This run uses the ASAP7 PDK with modified .lib files. The gates' delay, capacitance and power values were changed, so the results differ from those of the original ASAP7. The other PDK files (.lef, .gds, wire RC) are unchanged.

`config.mk`:
```
export PLATFORM = asap7
export DESIGN_NAME = cpu_sequencer
export DESIGN_NICKNAME = d
export VERILOG_FILES = /design/src/rtl/cpu_sequencer.sv
export SDC_FILE = /design/constraint.sdc
export NUM_CORES = 1
export LEC_CHECK = 0
export CAP_MARGIN = 20
export CELL_PAD_IN_SITES_DETAIL_PLACEMENT = 1
export CELL_PAD_IN_SITES_GLOBAL_PLACEMENT = 1
export CORE_MARGIN = 2.5
export CORE_UTILIZATION = 43
export CORNER = TC
export CTS_BUF_LIST = BUFx4_ASAP7_75t_R BUFx8_ASAP7_75t_R BUFx16f_ASAP7_75t_R
export CTS_CLUSTER_DIAMETER = 10
export CTS_CLUSTER_SIZE = 28
export DETAILED_ROUTE_END_ITERATION = 12
export DONT_BUFFER_PORTS = 1
export PLACE_DENSITY_LB_ADDON = 0.08
export SYNTH_ARGS = -nofsm -noshare
export SYNTH_HDL_FRONTEND = slang
export SYNTH_SLANG_ARGS = --single-unit
export TC_NLDM_LIB_FILES = /design/modified/asap7sc7p5t_AO_RVT_TT_nldm_211120.lib /design/modified/asap7sc7p5t_INVBUF_RVT_TT_nldm_220122.lib /design/modified/asap7sc7p5t_OA_RVT_TT_nldm_211120.lib /design/modified/asap7sc7p5t_SIMPLE_RVT_TT_nldm_211120.lib /design/modified/asap7sc7p5t_SEQ_RVT_TT_nldm_220123.lib
```
`constraint.sdc`:
```
# times in ps, capacitances in fF
create_clock -name clk -period 510 [get_ports clk]
set_clock_uncertainty 15 [all_clocks]
set_input_delay 76.5 -clock clk [delete_from_list [all_inputs] [get_ports clk]]
set_output_delay 76.5 -clock clk [all_outputs]
set_load 5 [all_outputs]
```
`src/rtl/cpu_sequencer.sv`:
```
// cpu_sequencer: 8-phase instruction sequencer for the 8-bit Simple RISC CPU.
// Drives PC/IR/ACC load strobes, address mux, memory enable/direction and
// the accumulator bus buffer. Adds halt/resume, stall and a retired count.
//
//  state      | meaning
//  -----------+-----------------------------------------------------------
//  INST_ADDR  | PC on address bus
//  INST_FETCH | memory read of instruction
//  INST_LOAD  | instruction register load
//  DECODE     | opcode valid; HLT parks here with halted=1
//  INC        | PC increment
//  OP_ADDR    | operand address on bus, read for ALU ops
//  ALU_OP     | operand read, SKZ skip, JMP load, STO bus drive
//  STORE      | accumulator load or memory write, JMP load
module cpu_sequencer #(
    parameter int CNT_W = 16
) (
    input  logic             clk,
    input  logic             rst,
    input  logic             enable,
    input  logic             resume,
    input  logic [2:0]       opcode,
    input  logic             zero,
    output logic             sel,
    output logic             mem_en,
    output logic             mem_rw,
    output logic             ld_ir,
    output logic             ld_ac,
    output logic             ld_pc,
    output logic             inc_pc,
    output logic             data_e,
    output logic             halt,
    output logic [2:0]       phase,
    output logic [CNT_W-1:0] instr_count
);

    typedef enum logic [2:0] {
        INST_ADDR  = 3'd0,
        INST_FETCH = 3'd1,
        INST_LOAD  = 3'd2,
        DECODE     = 3'd3,
        INC        = 3'd4,
        OP_ADDR    = 3'd5,
        ALU_OP     = 3'd6,
        STORE      = 3'd7
    } phase_t;

    localparam logic [2:0] OP_HLT = 3'b000;
    localparam logic [2:0] OP_SKZ = 3'b001;
    localparam logic [2:0] OP_ADD = 3'b010;
    localparam logic [2:0] OP_AND = 3'b011;
    localparam logic [2:0] OP_XOR = 3'b100;
    localparam logic [2:0] OP_LDA = 3'b101;
    localparam logic [2:0] OP_STO = 3'b110;
    localparam logic [2:0] OP_JMP = 3'b111;

    phase_t           state;
    logic             halted;
    logic [CNT_W-1:0] count;
    logic             alu_op;
    logic             is_sto;
    logic             is_jmp;
    logic             is_skz;

    assign alu_op = (opcode == OP_ADD) || (opcode == OP_AND) ||
                    (opcode == OP_XOR) || (opcode == OP_LDA);
    assign is_sto = (opcode == OP_STO);
    assign is_jmp = (opcode == OP_JMP);
    assign is_skz = (opcode == OP_SKZ);

    // Phase, halt flag and retired count; everything frozen while enable=0.
    always_ff @(posedge clk or posedge rst) begin
        if (rst) begin
            state  <= INST_ADDR;
            halted <= 1'b0;
            count  <= '0;
        end else if (enable) begin
            if (halted) begin
                // Resume skips straight to INC so the PC steps past the HLT.
                if (resume) begin
                    halted <= 1'b0;
                    state  <= INC;
                end
            end else begin
                case (state)
                    DECODE: begin
                        if (opcode == OP_HLT) begin
                            halted <= 1'b1;
                        end else begin
                            state <= INC;
                        end
                    end
                    STORE: begin
                        state <= INST_ADDR;
                        count <= count + 1'b1;
                    end
                    default: state <= phase_t'(state + 3'd1);
                endcase
            end
        end
    end

    // Control point decode from the held phase plus current opcode/zero.
    always_comb begin
        sel    = 1'b1;
        mem_en = 1'b0;
        mem_rw = 1'b0;
        ld_ir  = 1'b0;
        ld_ac  = 1'b0;
        ld_pc  = 1'b0;
        inc_pc = 1'b0;
        data_e = 1'b0;
        if (!halted) begin
            case (state)
                INST_ADDR: sel = 1'b1;
                INST_FETCH: mem_en = 1'b1;
                INST_LOAD: begin
                    mem_en = 1'b1;
                    ld_ir  = 1'b1;
                end
                DECODE: sel = 1'b1;
                INC: begin
                    sel    = 1'b0;
                    inc_pc = 1'b1;
                end
                OP_ADDR: begin
                    sel    = 1'b0;
                    mem_en = alu_op;
                end
                ALU_OP: begin
                    sel    = 1'b0;
                    mem_en = alu_op;
                    inc_pc = is_skz & zero;
                    ld_pc  = is_jmp;
                    data_e = is_sto;
                end
                STORE: begin
                    sel    = 1'b0;
                    mem_en = alu_op | is_sto;
                    mem_rw = is_sto;
                    ld_ac  = alu_op;
                    ld_pc  = is_jmp;
                    data_e = is_sto;
                end
                default: sel = 1'b1;
            endcase
        end
    end

    // Halting parks the phase register at DECODE, so phase reads 3 there.
    assign phase       = state;
    assign halt        = halted;
    assign instr_count = count;

endmodule

```
`asap7_excerpts/config.mk`:
```
# Excerpt of asap7/config.mk
# A value set with ?= is a default, which the design's own settings replace.
export DONT_USE_CELLS          = *x1p*_ASAP7* *xp*_ASAP7*
export DONT_USE_CELLS          += SDF* ICG*
export IO_PLACER_H             ?= M4
export IO_PLACER_V             ?= M5
export PLACE_DENSITY ?= 0.60
export MIN_ROUTING_LAYER       ?= M2
export MIN_CLK_ROUTING_LAYER   ?= M4
export MAX_ROUTING_LAYER       ?= M7
```
`asap7_excerpts/tech.lef`:
```
# Excerpt of asap7/lef/asap7_tech_1x_201209.lef
LAYER M2
  TYPE ROUTING ;
  DIRECTION HORIZONTAL ;
  WIDTH 0.018 ;
  PITCH 0.045 0.036 ;
END M2
LAYER M3
  TYPE ROUTING ;
  DIRECTION VERTICAL ;
  PITCH 0.036 ;
  WIDTH 0.018 ;
END M3
LAYER M4
  TYPE ROUTING ;
  DIRECTION HORIZONTAL ;
  PITCH 0.048 ;
  WIDTH 0.024 ;
END M4
LAYER M5
  TYPE ROUTING ;
  DIRECTION VERTICAL ;
  PITCH 0.048 ;
  WIDTH 0.024 ;
END M5
LAYER M6
  TYPE ROUTING ;
  DIRECTION HORIZONTAL ;
  PITCH 0.064 ;
  WIDTH 0.032 ;
END M6
LAYER M7
  TYPE ROUTING ;
  DIRECTION VERTICAL ;
  PITCH 0.064 ;
  WIDTH 0.032 ;
  TYPE ROUTING ;
  DIRECTION VERTICAL ;
END M7
# Excerpt of asap7/lef/asap7sc7p5t_28_R_1x_220121a.lef
SITE asap7sc7p5t
  CLASS CORE ;
  SIZE 0.054 BY 0.270 ;
END asap7sc7p5t
```
`asap7_excerpts/setRC.tcl`:
```
# Excerpt of asap7/setRC.tcl
# Resistance in kohm and capacitance in fF, per um of wire. Final timing uses extracted values instead.
set_layer_rc -layer M2 -resistance 4.62311E-02 -capacitance 1.84542E-01
set_layer_rc -layer M3 -resistance 3.63251E-02 -capacitance 1.53955E-01
set_layer_rc -layer M4 -resistance 2.03083E-02 -capacitance 1.89434E-01
set_layer_rc -layer M5 -resistance 1.93005E-02 -capacitance 1.71593E-01
set_layer_rc -layer M6 -resistance 1.18619E-02 -capacitance 1.76146E-01
set_layer_rc -layer M7 -resistance 1.25311E-02 -capacitance 1.47030E-01
set_wire_rc -signal -resistance 3.23151E-02 -capacitance 1.73323E-01
set_wire_rc -clock -resistance 5.13971E-02 -capacitance 1.44549E-01
```
`asap7_excerpts/modified/cells.lib`:
```
/* modified .lib: these are not the original PDK's values */
/* Excerpt of the modified library that the flow read. It holds, for a selection of cell families,
   the type with the most instances after synthesis. Some cells of the worst setup path after
   synthesis are included. Some of that path's arcs have their delay table, with only the index
   points near the path's slews and loads. Of an arc's conditions, only those that set its delay on
   the path are kept. Further tables are examples, with their first few index points only. All files
   have the units and conditions of the first. Other cells, attributes and tables are omitted. */
/* /design/modified/asap7sc7p5t_AO_RVT_TT_nldm_211120.lib (modified) */
library (asap7sc7p5t_AO_RVT_TT_nldm_211120) {
  delay_model : table_lookup;
  capacitive_load_unit (1,ff);
  leakage_power_unit : "1pW";
  time_unit : "1ps";
  voltage_unit : "1V";
  nom_voltage : 0.7;
  lu_table_template (delay_template_7x7_x1) {
    variable_1 : input_net_transition;
    variable_2 : total_output_net_capacitance;
  }
  cell (AO21x1_ASAP7_75t_R) {
    area : 0.08748;
    leakage_power () {
      value : 80.0798;
    }
    pin (Y) {
      direction : output;
      function : "(A1 * A2) + (B)";
      timing () {
        related_pin : "A1";
        timing_sense : positive_unate;
        timing_type : combinational;
        cell_rise (delay_template_7x7_x1) {
          index_1 ("5, 10");
          index_2 ("0.72, 1.44");
          values ( \
            "16.3236, 19.5276", \
            "17.4083, 20.6107" \
          );
        }
      }
    }
    pin (A1) {
      direction : input;
      capacitance : 0.44482;
    }
    pin (A2) {
      direction : input;
      capacitance : 0.456016;
    }
    pin (B) {
      direction : input;
      capacitance : 0.45659;
    }
  }
}
/* /design/modified/asap7sc7p5t_INVBUF_RVT_TT_nldm_220122.lib (modified) */
library (asap7sc7p5t_INVBUF_RVT_TT_nldm_211120) {
  lu_table_template (delay_template_7x7_x1) {
    variable_1 : input_net_transition;
    variable_2 : total_output_net_capacitance;
  }
  power_lut_template (power_template_7x7_x1) {
    variable_1 : input_transition_time;
    variable_2 : total_output_net_capacitance;
  }
  cell (BUFx2_ASAP7_75t_R) {
    area : 0.0729;
    leakage_power () {
      value : 62.756;
    }
    pin (Y) {
      direction : output;
      function : "A";
    }
    pin (A) {
      direction : input;
      capacitance : 0.454137;
    }
  }
  cell (BUFx6f_ASAP7_75t_R) {
    area : 0.1458;
    pin (Y) {
      direction : output;
      function : "A";
      timing () {
        related_pin : "A";
        timing_sense : positive_unate;
        timing_type : combinational;
        cell_fall (delay_template_7x7_x1) {
          index_1 ("20, 40, 80, 160");
          index_2 ("2.88, 5.76, 11.52");
          values ( \
            "33.804, 37.3315, 43.3223", \
            "43.3652, 47.0677, 53.2666", \
            "56.5698, 60.6001, 67.0578", \
            "74.4421, 78.9534, 86.0141" \
          );
        }
      }
    }
    pin (A) {
      direction : input;
      capacitance : 1.02244;
    }
  }
  cell (INVx1_ASAP7_75t_R) {
    area : 0.04374;
    leakage_power () {
      value : 48.6009;
    }
    pin (Y) {
      direction : output;
      function : "!A";
      timing () {
        related_pin : "A";
        timing_sense : negative_unate;
        timing_type : combinational;
        cell_rise (delay_template_7x7_x1) {
          index_1 ("5, 10, 20");
          index_2 ("0.72, 1.44, 2.88");
          values ( \
            "9.67001, 13.7777, 21.8057", \
            "12.1791, 16.2623, 24.2381", \
            "16.2305, 21.376, 29.6304" \
          );
        }
      }
      internal_power () {
        related_pin : "A";
        rise_power (power_template_7x7_x1) {
          index_1 ("5, 10, 20");
          index_2 ("0.72, 1.44");
          values ( \
            "0.0753771, 0.0773493", \
            "0.0720669, 0.0739276", \
            "0.0709063, 0.0720824" \
          );
        }
      }
    }
    pin (A) {
      direction : input;
      capacitance : 0.545537;
    }
  }
}
/* /design/modified/asap7sc7p5t_OA_RVT_TT_nldm_211120.lib (modified) */
library (asap7sc7p5t_OA_RVT_TT_nldm_211120) {
  lu_table_template (delay_template_7x7_x1) {
    variable_1 : input_net_transition;
    variable_2 : total_output_net_capacitance;
  }
  cell (OAI21x1_ASAP7_75t_R) {
    area : 0.11664;
    leakage_power () {
      value : 96.6586;
    }
    pin (Y) {
      direction : output;
      function : "(!A1 * !A2) + (!B)";
      timing () {
        related_pin : "A1";
        timing_sense : negative_unate;
        timing_type : combinational;
        cell_rise (delay_template_7x7_x1) {
          index_1 ("5, 10");
          index_2 ("0.72, 1.44, 2.88");
          values ( \
            "10.3316, 13.1814, 18.8372", \
            "11.8486, 14.727, 20.4185" \
          );
        }
      }
    }
    pin (A1) {
      direction : input;
      capacitance : 0.990036;
    }
    pin (A2) {
      direction : input;
      capacitance : 0.847722;
    }
    pin (B) {
      direction : input;
      capacitance : 1.11311;
    }
  }
}
/* /design/modified/asap7sc7p5t_SIMPLE_RVT_TT_nldm_211120.lib (modified) */
library (asap7sc7p5t_SIMPLE_RVT_TT_nldm_211120) {
  lu_table_template (delay_template_7x7_x1) {
    variable_1 : input_net_transition;
    variable_2 : total_output_net_capacitance;
  }
  power_lut_template (power_template_7x7_x1) {
    variable_1 : input_transition_time;
    variable_2 : total_output_net_capacitance;
  }
  cell (AND3x1_ASAP7_75t_R) {
    area : 0.08748;
    leakage_power () {
      value : 80.608;
    }
    pin (Y) {
      direction : output;
      function : "(A * B * C)";
      timing () {
        related_pin : "A";
        timing_sense : positive_unate;
        timing_type : combinational;
        cell_rise (delay_template_7x7_x1) {
          index_1 ("5, 10");
          index_2 ("0.72, 1.44, 2.88");
          values ( \
            "26.5029, 31.0796, 38.9066", \
            "28.0708, 32.7047, 40.4418" \
          );
        }
      }
    }
    pin (A) {
      direction : input;
      capacitance : 0.560267;
    }
    pin (B) {
      direction : input;
      capacitance : 0.525364;
    }
    pin (C) {
      direction : input;
      capacitance : 0.524675;
    }
  }
  cell (NOR2x1_ASAP7_75t_R) {
    area : 0.08748;
    leakage_power () {
      value : 67.2915;
    }
    pin (Y) {
      direction : output;
      function : "(!A * !B)";
      timing () {
        related_pin : "A";
        timing_sense : negative_unate;
        timing_type : combinational;
        cell_rise (delay_template_7x7_x1) {
          index_1 ("5, 10");
          index_2 ("0.72, 1.44, 2.88");
          values ( \
            "13.2945, 17.3134, 25.2307", \
            "15.4483, 19.4989, 27.4574" \
          );
        }
      }
    }
    pin (A) {
      direction : input;
      capacitance : 0.851156;
    }
    pin (B) {
      direction : input;
      capacitance : 0.864603;
    }
  }
  cell (OR2x2_ASAP7_75t_R) {
    area : 0.08748;
    pin (Y) {
      direction : output;
      function : "(A) + (B)";
      timing () {
        related_pin : "B";
        timing_sense : positive_unate;
        timing_type : combinational;
        cell_fall (delay_template_7x7_x1) {
          index_1 ("10, 20");
          index_2 ("1.44, 2.88, 5.76");
          values ( \
            "34.4611, 39.3572, 47.5002", \
            "39.07, 43.9669, 52.1168" \
          );
        }
      }
    }
    pin (A) {
      direction : input;
      capacitance : 0.516851;
    }
    pin (B) {
      direction : input;
      capacitance : 0.531179;
    }
  }
  cell (OR3x1_ASAP7_75t_R) {
    area : 0.08748;
    leakage_power () {
      value : 71.1263;
    }
    pin (Y) {
      direction : output;
      function : "(A) + (B) + (C)";
    }
    pin (A) {
      direction : input;
      capacitance : 0.603339;
    }
    pin (B) {
      direction : input;
      capacitance : 0.564123;
    }
    pin (C) {
      direction : input;
      capacitance : 0.564415;
    }
  }
  cell (TIEHIx1_ASAP7_75t_R) {
    area : 0.04374;
    leakage_power () {
      value : 0.482258;
    }
    pin (H) {
      direction : output;
      function : "1";
    }
  }
  cell (XNOR2x2_ASAP7_75t_R) {
    area : 0.16038;
    leakage_power () {
      value : 149.018;
    }
    pin (Y) {
      direction : output;
      function : "(A * B) + (!A * !B)";
      timing () {
        related_pin : "B";
        timing_sense : negative_unate;
        timing_type : combinational;
        when : "!A";
        cell_rise (delay_template_7x7_x1) {
          index_1 ("20, 40, 80");
          index_2 ("1.44, 2.88");
          values ( \
            "55.955, 61.6069", \
            "64.414, 70.0608", \
            "76.1054, 81.7648" \
          );
        }
      }
      internal_power () {
        related_pin : "B";
        when : "!A";
        rise_power (power_template_7x7_x1) {
          index_1 ("5, 10, 20");
          index_2 ("1.44, 2.88, 5.76");
          values ( \
            "0.362371, 0.368171, 0.373871", \
            "0.359442, 0.365001, 0.370492", \
            "0.355127, 0.360687, 0.36649" \
          );
        }
      }
    }
    pin (A) {
      direction : input;
      capacitance : 0.855936;
    }
    pin (B) {
      direction : input;
      capacitance : 0.827506;
    }
  }
}
/* /design/modified/asap7sc7p5t_SEQ_RVT_TT_nldm_220123.lib (modified) */
library (asap7sc7p5t_SEQ_RVT_TT_nldm_220123) {
  lu_table_template (delay_template_7x7) {
    variable_1 : input_net_transition;
    variable_2 : total_output_net_capacitance;
  }
  power_lut_template (passive_power_template_7x1) {
    variable_1 : input_transition_time;
  }
  cell (DFFASRHQNx1_ASAP7_75t_R) {
    area : 0.37908;
    leakage_power () {
      value : 265.471;
    }
    pin (QN) {
      direction : output;
      function : "IQN";
      timing () {
        related_pin : "CLK";
        timing_sense : non_unate;
        timing_type : rising_edge;
        cell_fall (delay_template_7x7) {
          index_1 ("5, 10, 20");
          index_2 ("0.72, 1.44");
          values ( \
            "92.5999, 102.895", \
            "95.6292, 105.948", \
            "101.572, 111.894" \
          );
        }
      }
    }
    pin (CLK) {
      direction : input;
      capacitance : 0.421238;
      internal_power () {
        when : "(!D * !RESETN * !SETN * !QN)";
        rise_power (passive_power_template_7x1) {
          index_1 ("5, 10, 20");
          values ( \
            "0.264344, 0.261467, 0.256636" \
          );
        }
      }
    }
    pin (D) {
      direction : input;
      capacitance : 0.511128;
    }
    pin (RESETN) {
      direction : input;
      capacitance : 0.673209;
    }
    pin (SETN) {
      direction : input;
      capacitance : 0.9823;
    }
    ff (IQN,IQNN) {
      clear : "!SETN";
      clocked_on : "CLK";
      next_state : "!D";
      preset : "!RESETN";
    }
  }
}
```
Results with the modified .lib:
; Word-level counts from Yosys, hierarchy flattened
; Index checks and enable logic that the tools add are counted.
[word_totals]
register_bits = 20
latchBits = 0
ramBits = 0
mem_bits_ro = 0
input_bits = 8
output_inout_bits = 28
wordCells = 58
n_memories = 0
[op_classes]
add_sub_neg = 2
mul = 0
div_mod_pow = 0
n_lt_le_gt_ge = 0
eq_ne = 16
n_shift = 0
n_mux = 24
n_bitwise = 3
n_reduce_logical = 10
[ops]
columns = op, n
row1 = 3-bit == test (second input constant), 8
row2 = 1-bit 2-to-1 mux, 18
row3 = 16-bit by 1-bit adder with 16-bit output (second input constant), 1
row4 = 3-bit by 2-bit == test with 1-bit output (second input constant), 4
row5 = 3-bit 2-to-1 mux, 3
row6 = 3-bit by 1-bit == test with 1-bit output (second input constant), 2
row7 = 3-bit one-hot mux with 2 select lines, 1
row8 = 3-bit AND reduction, 2
row9 = 2-bit OR reduction, 3
row10 = 4-bit OR reduction, 1
row11 = 3-bit by 1-bit adder with 3-bit output (second input constant), 1
row12 = 3-bit zero test, 1
row13 = 1-bit logical OR, 3
row14 = 3-bit != test (second input constant), 1
row15 = 1-bit one-hot mux with 3 select lines, 1
row16 = 2-bit != test (second input constant), 1
row17 = 1-bit one-hot mux with 2 select lines, 1
row18 = 1-bit AND, 1
row19 = 1-bit NOT, 1
row20 = 1-bit OR, 1

; Depth between registers and ports, before layout
[logic_depth]
word_depth = 7
mapped_depth = 7
depth_no_buf = 5

; Least setup slack after synthesis
; OpenSTA, ideal clock, no wires.
[synth_timing]
path_type = flip-flop to flip-flop
startpoint = register state[0] (netlist: phase[0])
endpoint = register count[12] (netlist: instr_count[12])
setup_time_ps = 45.9
t_arrival_ps = 470.9
required_ps = 449.1
slack_ps = -21.8
path_stages_with_launch = 8
n_path_buf = 2
synth_period_minus_slack_ps = 531.8
cell_sequence = DFFASRHQNx1 > BUFx6f > OR2x2 > OR5x1 > OR4x1 > BUFx6f > OR3x1 > XNOR2x2
[synth_between]
elab_chain_cells = 2
[synth_lines]
columns = item, line_no
row1 = start: declaration, 57  ; phase_t state;
row2 = start signal: assignment, 97  ; default: state <= phase_t'(state + 3'd1);
row3 = 3-bit == test, 85  ; case (state)
row4 = 3-bit AND reduction (no line), --
row5 = end signal: assignment, 95  ; count <= count + 1'b1;
row6 = end: declaration, 59  ; logic [CNT_W-1:0] count;
; Every way passes these cells.
; A chain may end at the register's enable or synchronous reset.

; Worst setup path after layout
[layout_timing]
startpoint = register state[2] (netlist: phase[2])
endpoint = output mem_rw
[layout_between]
elab_chain_cells = 3
[layout_lines]
columns = item, line_no
row1 = 3-bit == test, 114  ; case (state)
row2 = 1-bit 2-to-1 mux, 114
row3 = 1-bit 2-to-1 mux, 113  ; if (!halted) begin
row4 = end: declaration, 26  ; output logic mem_rw,
; Every way passes these cells.

; The excerpt's cells in the synthesized netlist
[synth_cell_usage]
columns = cell_type, n, total_area_um2
row1 = INVx1, 25, 1.094
row2 = DFFASRHQNx1, 20, 7.582
row3 = XNOR2x2, 11, 1.764
row4 = OR3x1, 7, 0.612
row5 = AND3x1, 6, 0.525
row6 = AO21x1, 5, 0.437
row7 = OAI21x1, 4, 0.467
row8 = OR2x2, 3, 0.262
row9 = BUFx2, 3, 0.219
row10 = BUFx6f, 2, 0.292
row11 = NOR2x1, 2, 0.175
row12 = TIEHIx1, 1, 0.044
row13 = other types (13), 29, 3.222
row14 = all cells, 118, 16.694

; Slew, load and delay along the worst setup path after synthesis
; OpenSTA, ideal clock, no wires.
[synth_path_start]
path_type = flip-flop to flip-flop
launch_clock_arrival_ps = 0.0
[synth_arcs]
columns = cell_type, pins, edge_in_out, in_slew_ps, output_load_fF, arc_delay_ps, t_out_ps
row1 = DFFASRHQNx1, CLK -> QN, rise -> fall, 0.0, 1.02, 93.9, 93.9
row2 = BUFx6f, A -> Y, fall -> fall, 42.4, 4.41, 46.1, 140.0
row3 = OR2x2, B -> Y, fall -> fall, 17.4, 1.43, 37.9, 177.9
row4 = OR5x1, E -> Y, fall -> fall, 18.3, 3.27, 88.0, 265.9
row5 = OR4x1, B -> Y, fall -> fall, 49.9, 1.02, 65.3, 331.2
row6 = BUFx6f, A -> Y, fall -> fall, 24.9, 5.30, 39.1, 370.3
row7 = OR3x1, B -> Y, fall -> fall, 17.6, 1.18, 46.8, 417.1
row8 = XNOR2x2, B -> Y, fall -> rise, 23.5, 0.51, 53.8, 470.9
[synth_capture]
t_arrival_ps = 470.9
required_ps = 449.1
slack_ps = -21.8

Results with the modified .lib:
==> impl_metrics.prom <==
# TYPE chip_impl_metric gauge
chip_impl_metric{name="slew_headroom",unit=""} 0.331
chip_impl_metric{name="die-area",unit="sq um"} 126
chip_impl_metric{name="synthCells",unit=""} 118
chip_impl_metric{name="antenna_cells",unit=""} 0
chip_impl_metric{name="synthToLayoutAreaGrowth",unit="%"} 19.0
chip_impl_metric{name="worst-path-buf-inv",unit=""} 2
chip_impl_metric{name="postSynthAreaPerCell",unit="sq um"} 0.141
chip_impl_metric{name="netlist-cell-type-count",unit=""} 25
chip_impl_info{name="cts_root_buffer",value="BUFx4"} 1
chip_impl_metric{name="post-dp-hpwl",unit="um"} 312
chip_impl_metric{name="via_per_instance_ratio",unit=""} 5.90
chip_impl_info{name="cts_tree",value="done"} 1
chip_impl_metric{name="placement_rows",unit=""} 22
chip_impl_metric{name="nNetsFinal",unit=""} 158
chip_impl_metric{name="wire_per_inst",unit="um"} 1.96
chip_impl_info{name="cp_top_family",value="simple AND/OR/NAND/NOR gates"} 1
chip_impl_metric{name="cts_sinks",unit=""} 20
chip_impl_metric{name="hold_viol",unit=""} 0
chip_impl_metric{name="die_height",unit="um"} 11.2
chip_impl_metric{name="seq_area_frac_synth",unit=""} 0.454
chip_impl_metric{name="ff2ff_path_depth",unit=""} 5
chip_impl_info{name="worstHoldPathType",value="primary input to flop"} 1
chip_impl_info{name="timing.critical_path.slowest_stage_cell",value="DFFASRHQNx1"} 1
chip_impl_info{name="timing.critical_path.from_type",value="flop"} 1
chip_impl_metric{name="design.core.area",unit="sq um"} 36.6
chip_impl_metric{name="drt-total-wl",unit="um"} 379
chip_impl_info{name="worst-setup-path-type",value="flop to output pin"} 1
chip_impl_metric{name="io_buffers",unit=""} 0
chip_impl_metric{name="final_layout_size_suffix_gt1_frac",unit=""} 0.295
chip_impl_metric{name="final.min_clock_period",unit="ps"} 495
chip_impl_metric{name="timing.fmax",unit="GHz"} 2.02
chip_impl_metric{name="power_density",unit="nW/um^2"} 8500
chip_impl_metric{name="timing.critical_path.required",unit="ps"} 419
chip_impl_metric{name="final_core_utilization",unit=""} 0.543
chip_impl_info{name="hold_end",value="phase[0]$_DFFE_PP0P_"} 1
chip_impl_info{name="reg2reg_to",value="instr_count[12]$_DFFE_PP0P_"} 1
chip_impl_metric{name="die-width",unit="um"} 11.2
chip_impl_info{name="hold_path_startpoint",value="resume"} 1
chip_impl_metric{name="critPathMaxFanout",unit=""} 7
chip_impl_metric{name="drv_slew",unit=""} 0
chip_impl_metric{name="numCtsBuffers",unit=""} 3
chip_impl_info{name="worstReg2RegStart",value="phase[0]$_DFFE_PP0P_"} 1
chip_impl_metric{name="antenna_left",unit=""} 0
chip_impl_info{name="worstPathCellList",value="BUFx3 -> INVx1 -> AND2x2 -> AND5x1"} 1
chip_impl_metric{name="cell_area_after_synthesis",unit="sq um"} 16.7
chip_impl_metric{name="ys.warnings.count",unit=""} 1
chip_impl_metric{name="worst_slew_pin_slew",unit="ps"} 214
chip_impl_metric{name="yosys_register_bits",unit=""} 20
chip_impl_metric{name="timing.final.crit_share",unit=""} 0.971
chip_impl_metric{name="track_usage",unit=""} 0.0368
chip_impl_metric{name="first_global_vias",unit=""} 1111
chip_impl_metric{name="grt_max_degree",unit=""} 21
chip_impl_metric{name="irDropWorstVdd",unit="V"} 0.00186
chip_impl_metric{name="post-route-drc-count",unit=""} 0
chip_impl_metric{name="total_power",unit="uW"} 169
chip_impl_metric{name="final-setup-viol-count",unit=""} 0
chip_impl_metric{name="h-tree-depth",unit=""} 1
chip_impl_metric{name="critPathArrivalTime",unit="ps"} 403
chip_impl_metric{name="clkTransAtPathRegs",unit="ps"} 32
chip_impl_metric{name="cts_buffer_depth",unit=""} 2
chip_impl_metric{name="initial_utilization",unit=""} 0.457
chip_impl_metric{name="gp_congestion",unit=""} 0.477
chip_impl_metric{name="ioPinCount",unit=""} 36
chip_impl_metric{name="routed-via-count",unit=""} 1138
chip_impl_metric{name="drt_iter0_drcs",unit=""} 35
chip_impl_info{name="grt_setup_unrepaired",value="no"} 1
chip_impl_metric{name="grt_pass1_wl",unit="um"} 585
chip_impl_metric{name="cell_count_along_the_critical_path",unit=""} 4
chip_impl_metric{name="drt_pre_antenna_iters",unit=""} 2
chip_impl_metric{name="clk_latency",unit="ps"} 84
chip_impl_metric{name="overflow",unit=""} 0
chip_impl_info{name="setup_crit_end_kind",value="output pin"} 1
chip_impl_metric{name="max_stage_delay",unit="ps"} 118
chip_impl_metric{name="worst-r2r-setup-slack",unit="ps"} 22
chip_impl_metric{name="holdPathStages",unit=""} 3
chip_impl_metric{name="max-cap-violations",unit=""} 0
chip_impl_metric{name="total_leakage_power",unit="uW"} 0.00883
chip_impl_info{name="status",value="completed"} 1
==> cell type report <==
type | instances | area [sq um]
clock buffers | 4 | 0.481
fillers | 272 | 16.7
inverters | 26 | 1.18
multi-input cells | 65 | 7.32
flip-flops and latches | 20 | 7.58
well taps | 44 | 1.28
tie cells | 20 | 0.875
repair buffers | 14 | 1.15
==> sequential cells by signal, indices dropped and copies added, names as in the netlist <==
signal,cells
phase,3
instr_count,16
halt,1
==> report_power, final <==
part | internal [uW] | switching (uW)
clock network | 13.4 | 12.8
registers | 54.9 | 8.99
logic | 25.2 | 53.5
total | 93.5 | 75.4
==> timing repair <==
action                                  CTS  global route
endpoints found under the setup margin    0             2
setup buffers                             0             0
hold buffers                              5             0
gates resized for setup                   0             1
hold endpoints to repair                 24             0
==> cell usage in the layout (no fill, tap or decap), drive strengths merged <==
| cell | n |
|---|---|
| AND2 | 5 |
| AND3 | 6 |
| AND4 | 2 |
| AND5 | 3 |
| AO21 | 5 |
| AO221 | 1 |
| AOI22 | 1 |
| BUF | 18 |
| DFFASRHQN | 20 |
| INV | 26 |
| NOR2 | 2 |
| OA21 | 2 |
| OA211 | 2 |
| OAI21 | 4 |
| OR2 | 3 |
| OR3 | 7 |
| OR4 | 6 |
| OR5 | 2 |
| TIEHI | 20 |
| XNOR2 | 13 |
| XOR2 | 1 |
==> worst max path at each step <==
stage                         startpoint                           to  slack (ps)
global placement    phase[0]$_DFFE_PP0P_  instr_count[12]$_DFFE_PP0P_          30
finish              phase[2]$_DFFE_PP0P_                       mem_rw          15
CTS                 phase[1]$_DFFE_PP0P_                       data_e           7
floorplan           phase[0]$_DFFE_PP0P_  instr_count[12]$_DFFE_PP0P_          -9
detailed placement  phase[0]$_DFFE_PP0P_  instr_count[12]$_DFFE_PP0P_          22
global route        phase[2]$_DFFE_PP0P_                       mem_rw           2
==> Yosys cell counts <==
| cell | n | share of area |
|---|---|---|
| BUFx6f | 2 | 0.017 |
| XNOR2x2 | 11 | 0.11 |
| BUFx3 | 1 | 0.0052 |
| AOI22x1 | 1 | 0.0087 |
| AND3x1 | 6 | 0.031 |
| XNOR2x1 | 2 | 0.021 |
| AO21x1 | 5 | 0.026 |
| XOR2x2 | 1 | 0.0096 |
| OAI21x1 | 4 | 0.028 |
| AND2x2 | 5 | 0.026 |
| INVx1 | 25 | 0.066 |
| INVx2 | 1 | 0.0035 |
| BUFx2 | 3 | 0.013 |
| OR4x1 | 6 | 0.037 |
| OA211x2 | 2 | 0.014 |
| AND5x1 | 3 | 0.021 |
| TIEHIx1 | 1 | 0.0026 |
| AO221x1 | 1 | 0.0087 |
| OR3x1 | 7 | 0.037 |
| OA21x2 | 2 | 0.012 |
| DFFASRHQNx1 | 20 | 0.45 |
| AND4x1 | 2 | 0.012 |
| OR5x1 | 2 | 0.014 |
| OR2x2 | 3 | 0.016 |
| NOR2x1 | 2 | 0.010 |
==> worst register-to-register path: stages, from the launching register on <==
cell         delay [ps]
DFFASRHQNx1         114
OR2x2                50
OR5x1                67
OR4x1                93
OR3x1                65
XNOR2x2              55
==> stage by stage <==
| step | hold slack [ps] | worst slack, ps | std cells | cell area, sq um | setup TNS, ps |
|---|---|---|---|---|---|
| floorplan | 62.6 | -9.30 | 137 | 17.5 | -17.7 |
| detailed placement | 65.9 | 22.0 | 184 | 19.0 | 0 |
| CTS | 0.638 | 7.49 | 193 | 19.9 | 0 |
| global route | 0.117 | 2.19 | 193 | 19.9 | 0 |
| finish | 1.91 | 15.0 | 193 | 19.9 | 0 |
| global placement | 65.7 | 30.2 | 184 | 19.0 | 0 |
==> routing by layer <==
metal  part of all wire  wire length [um]  global-route usage  vias up
M1                    -                 -                   -      422
M2                 0.35               131              0.0722      623
M3                 0.47               179              0.0706       68
M4                 0.13                48              0.0254       25
M5                0.053                20              0.0121        0
M6                    0                 0                   0        0
M7                    0                 0                   0        -
==> cell families after synthesis <==
group	count (synthesis)	synth area share
and+or+nand+nor	36	0.204
buffers and inverters	32	0.105
DFF	20	0.454
AOI/OAI and AO/OA	15	0.0978
xor gates and xnor gates	14	0.136
other	1	0.00262
(Power assumes the default switching activity.)
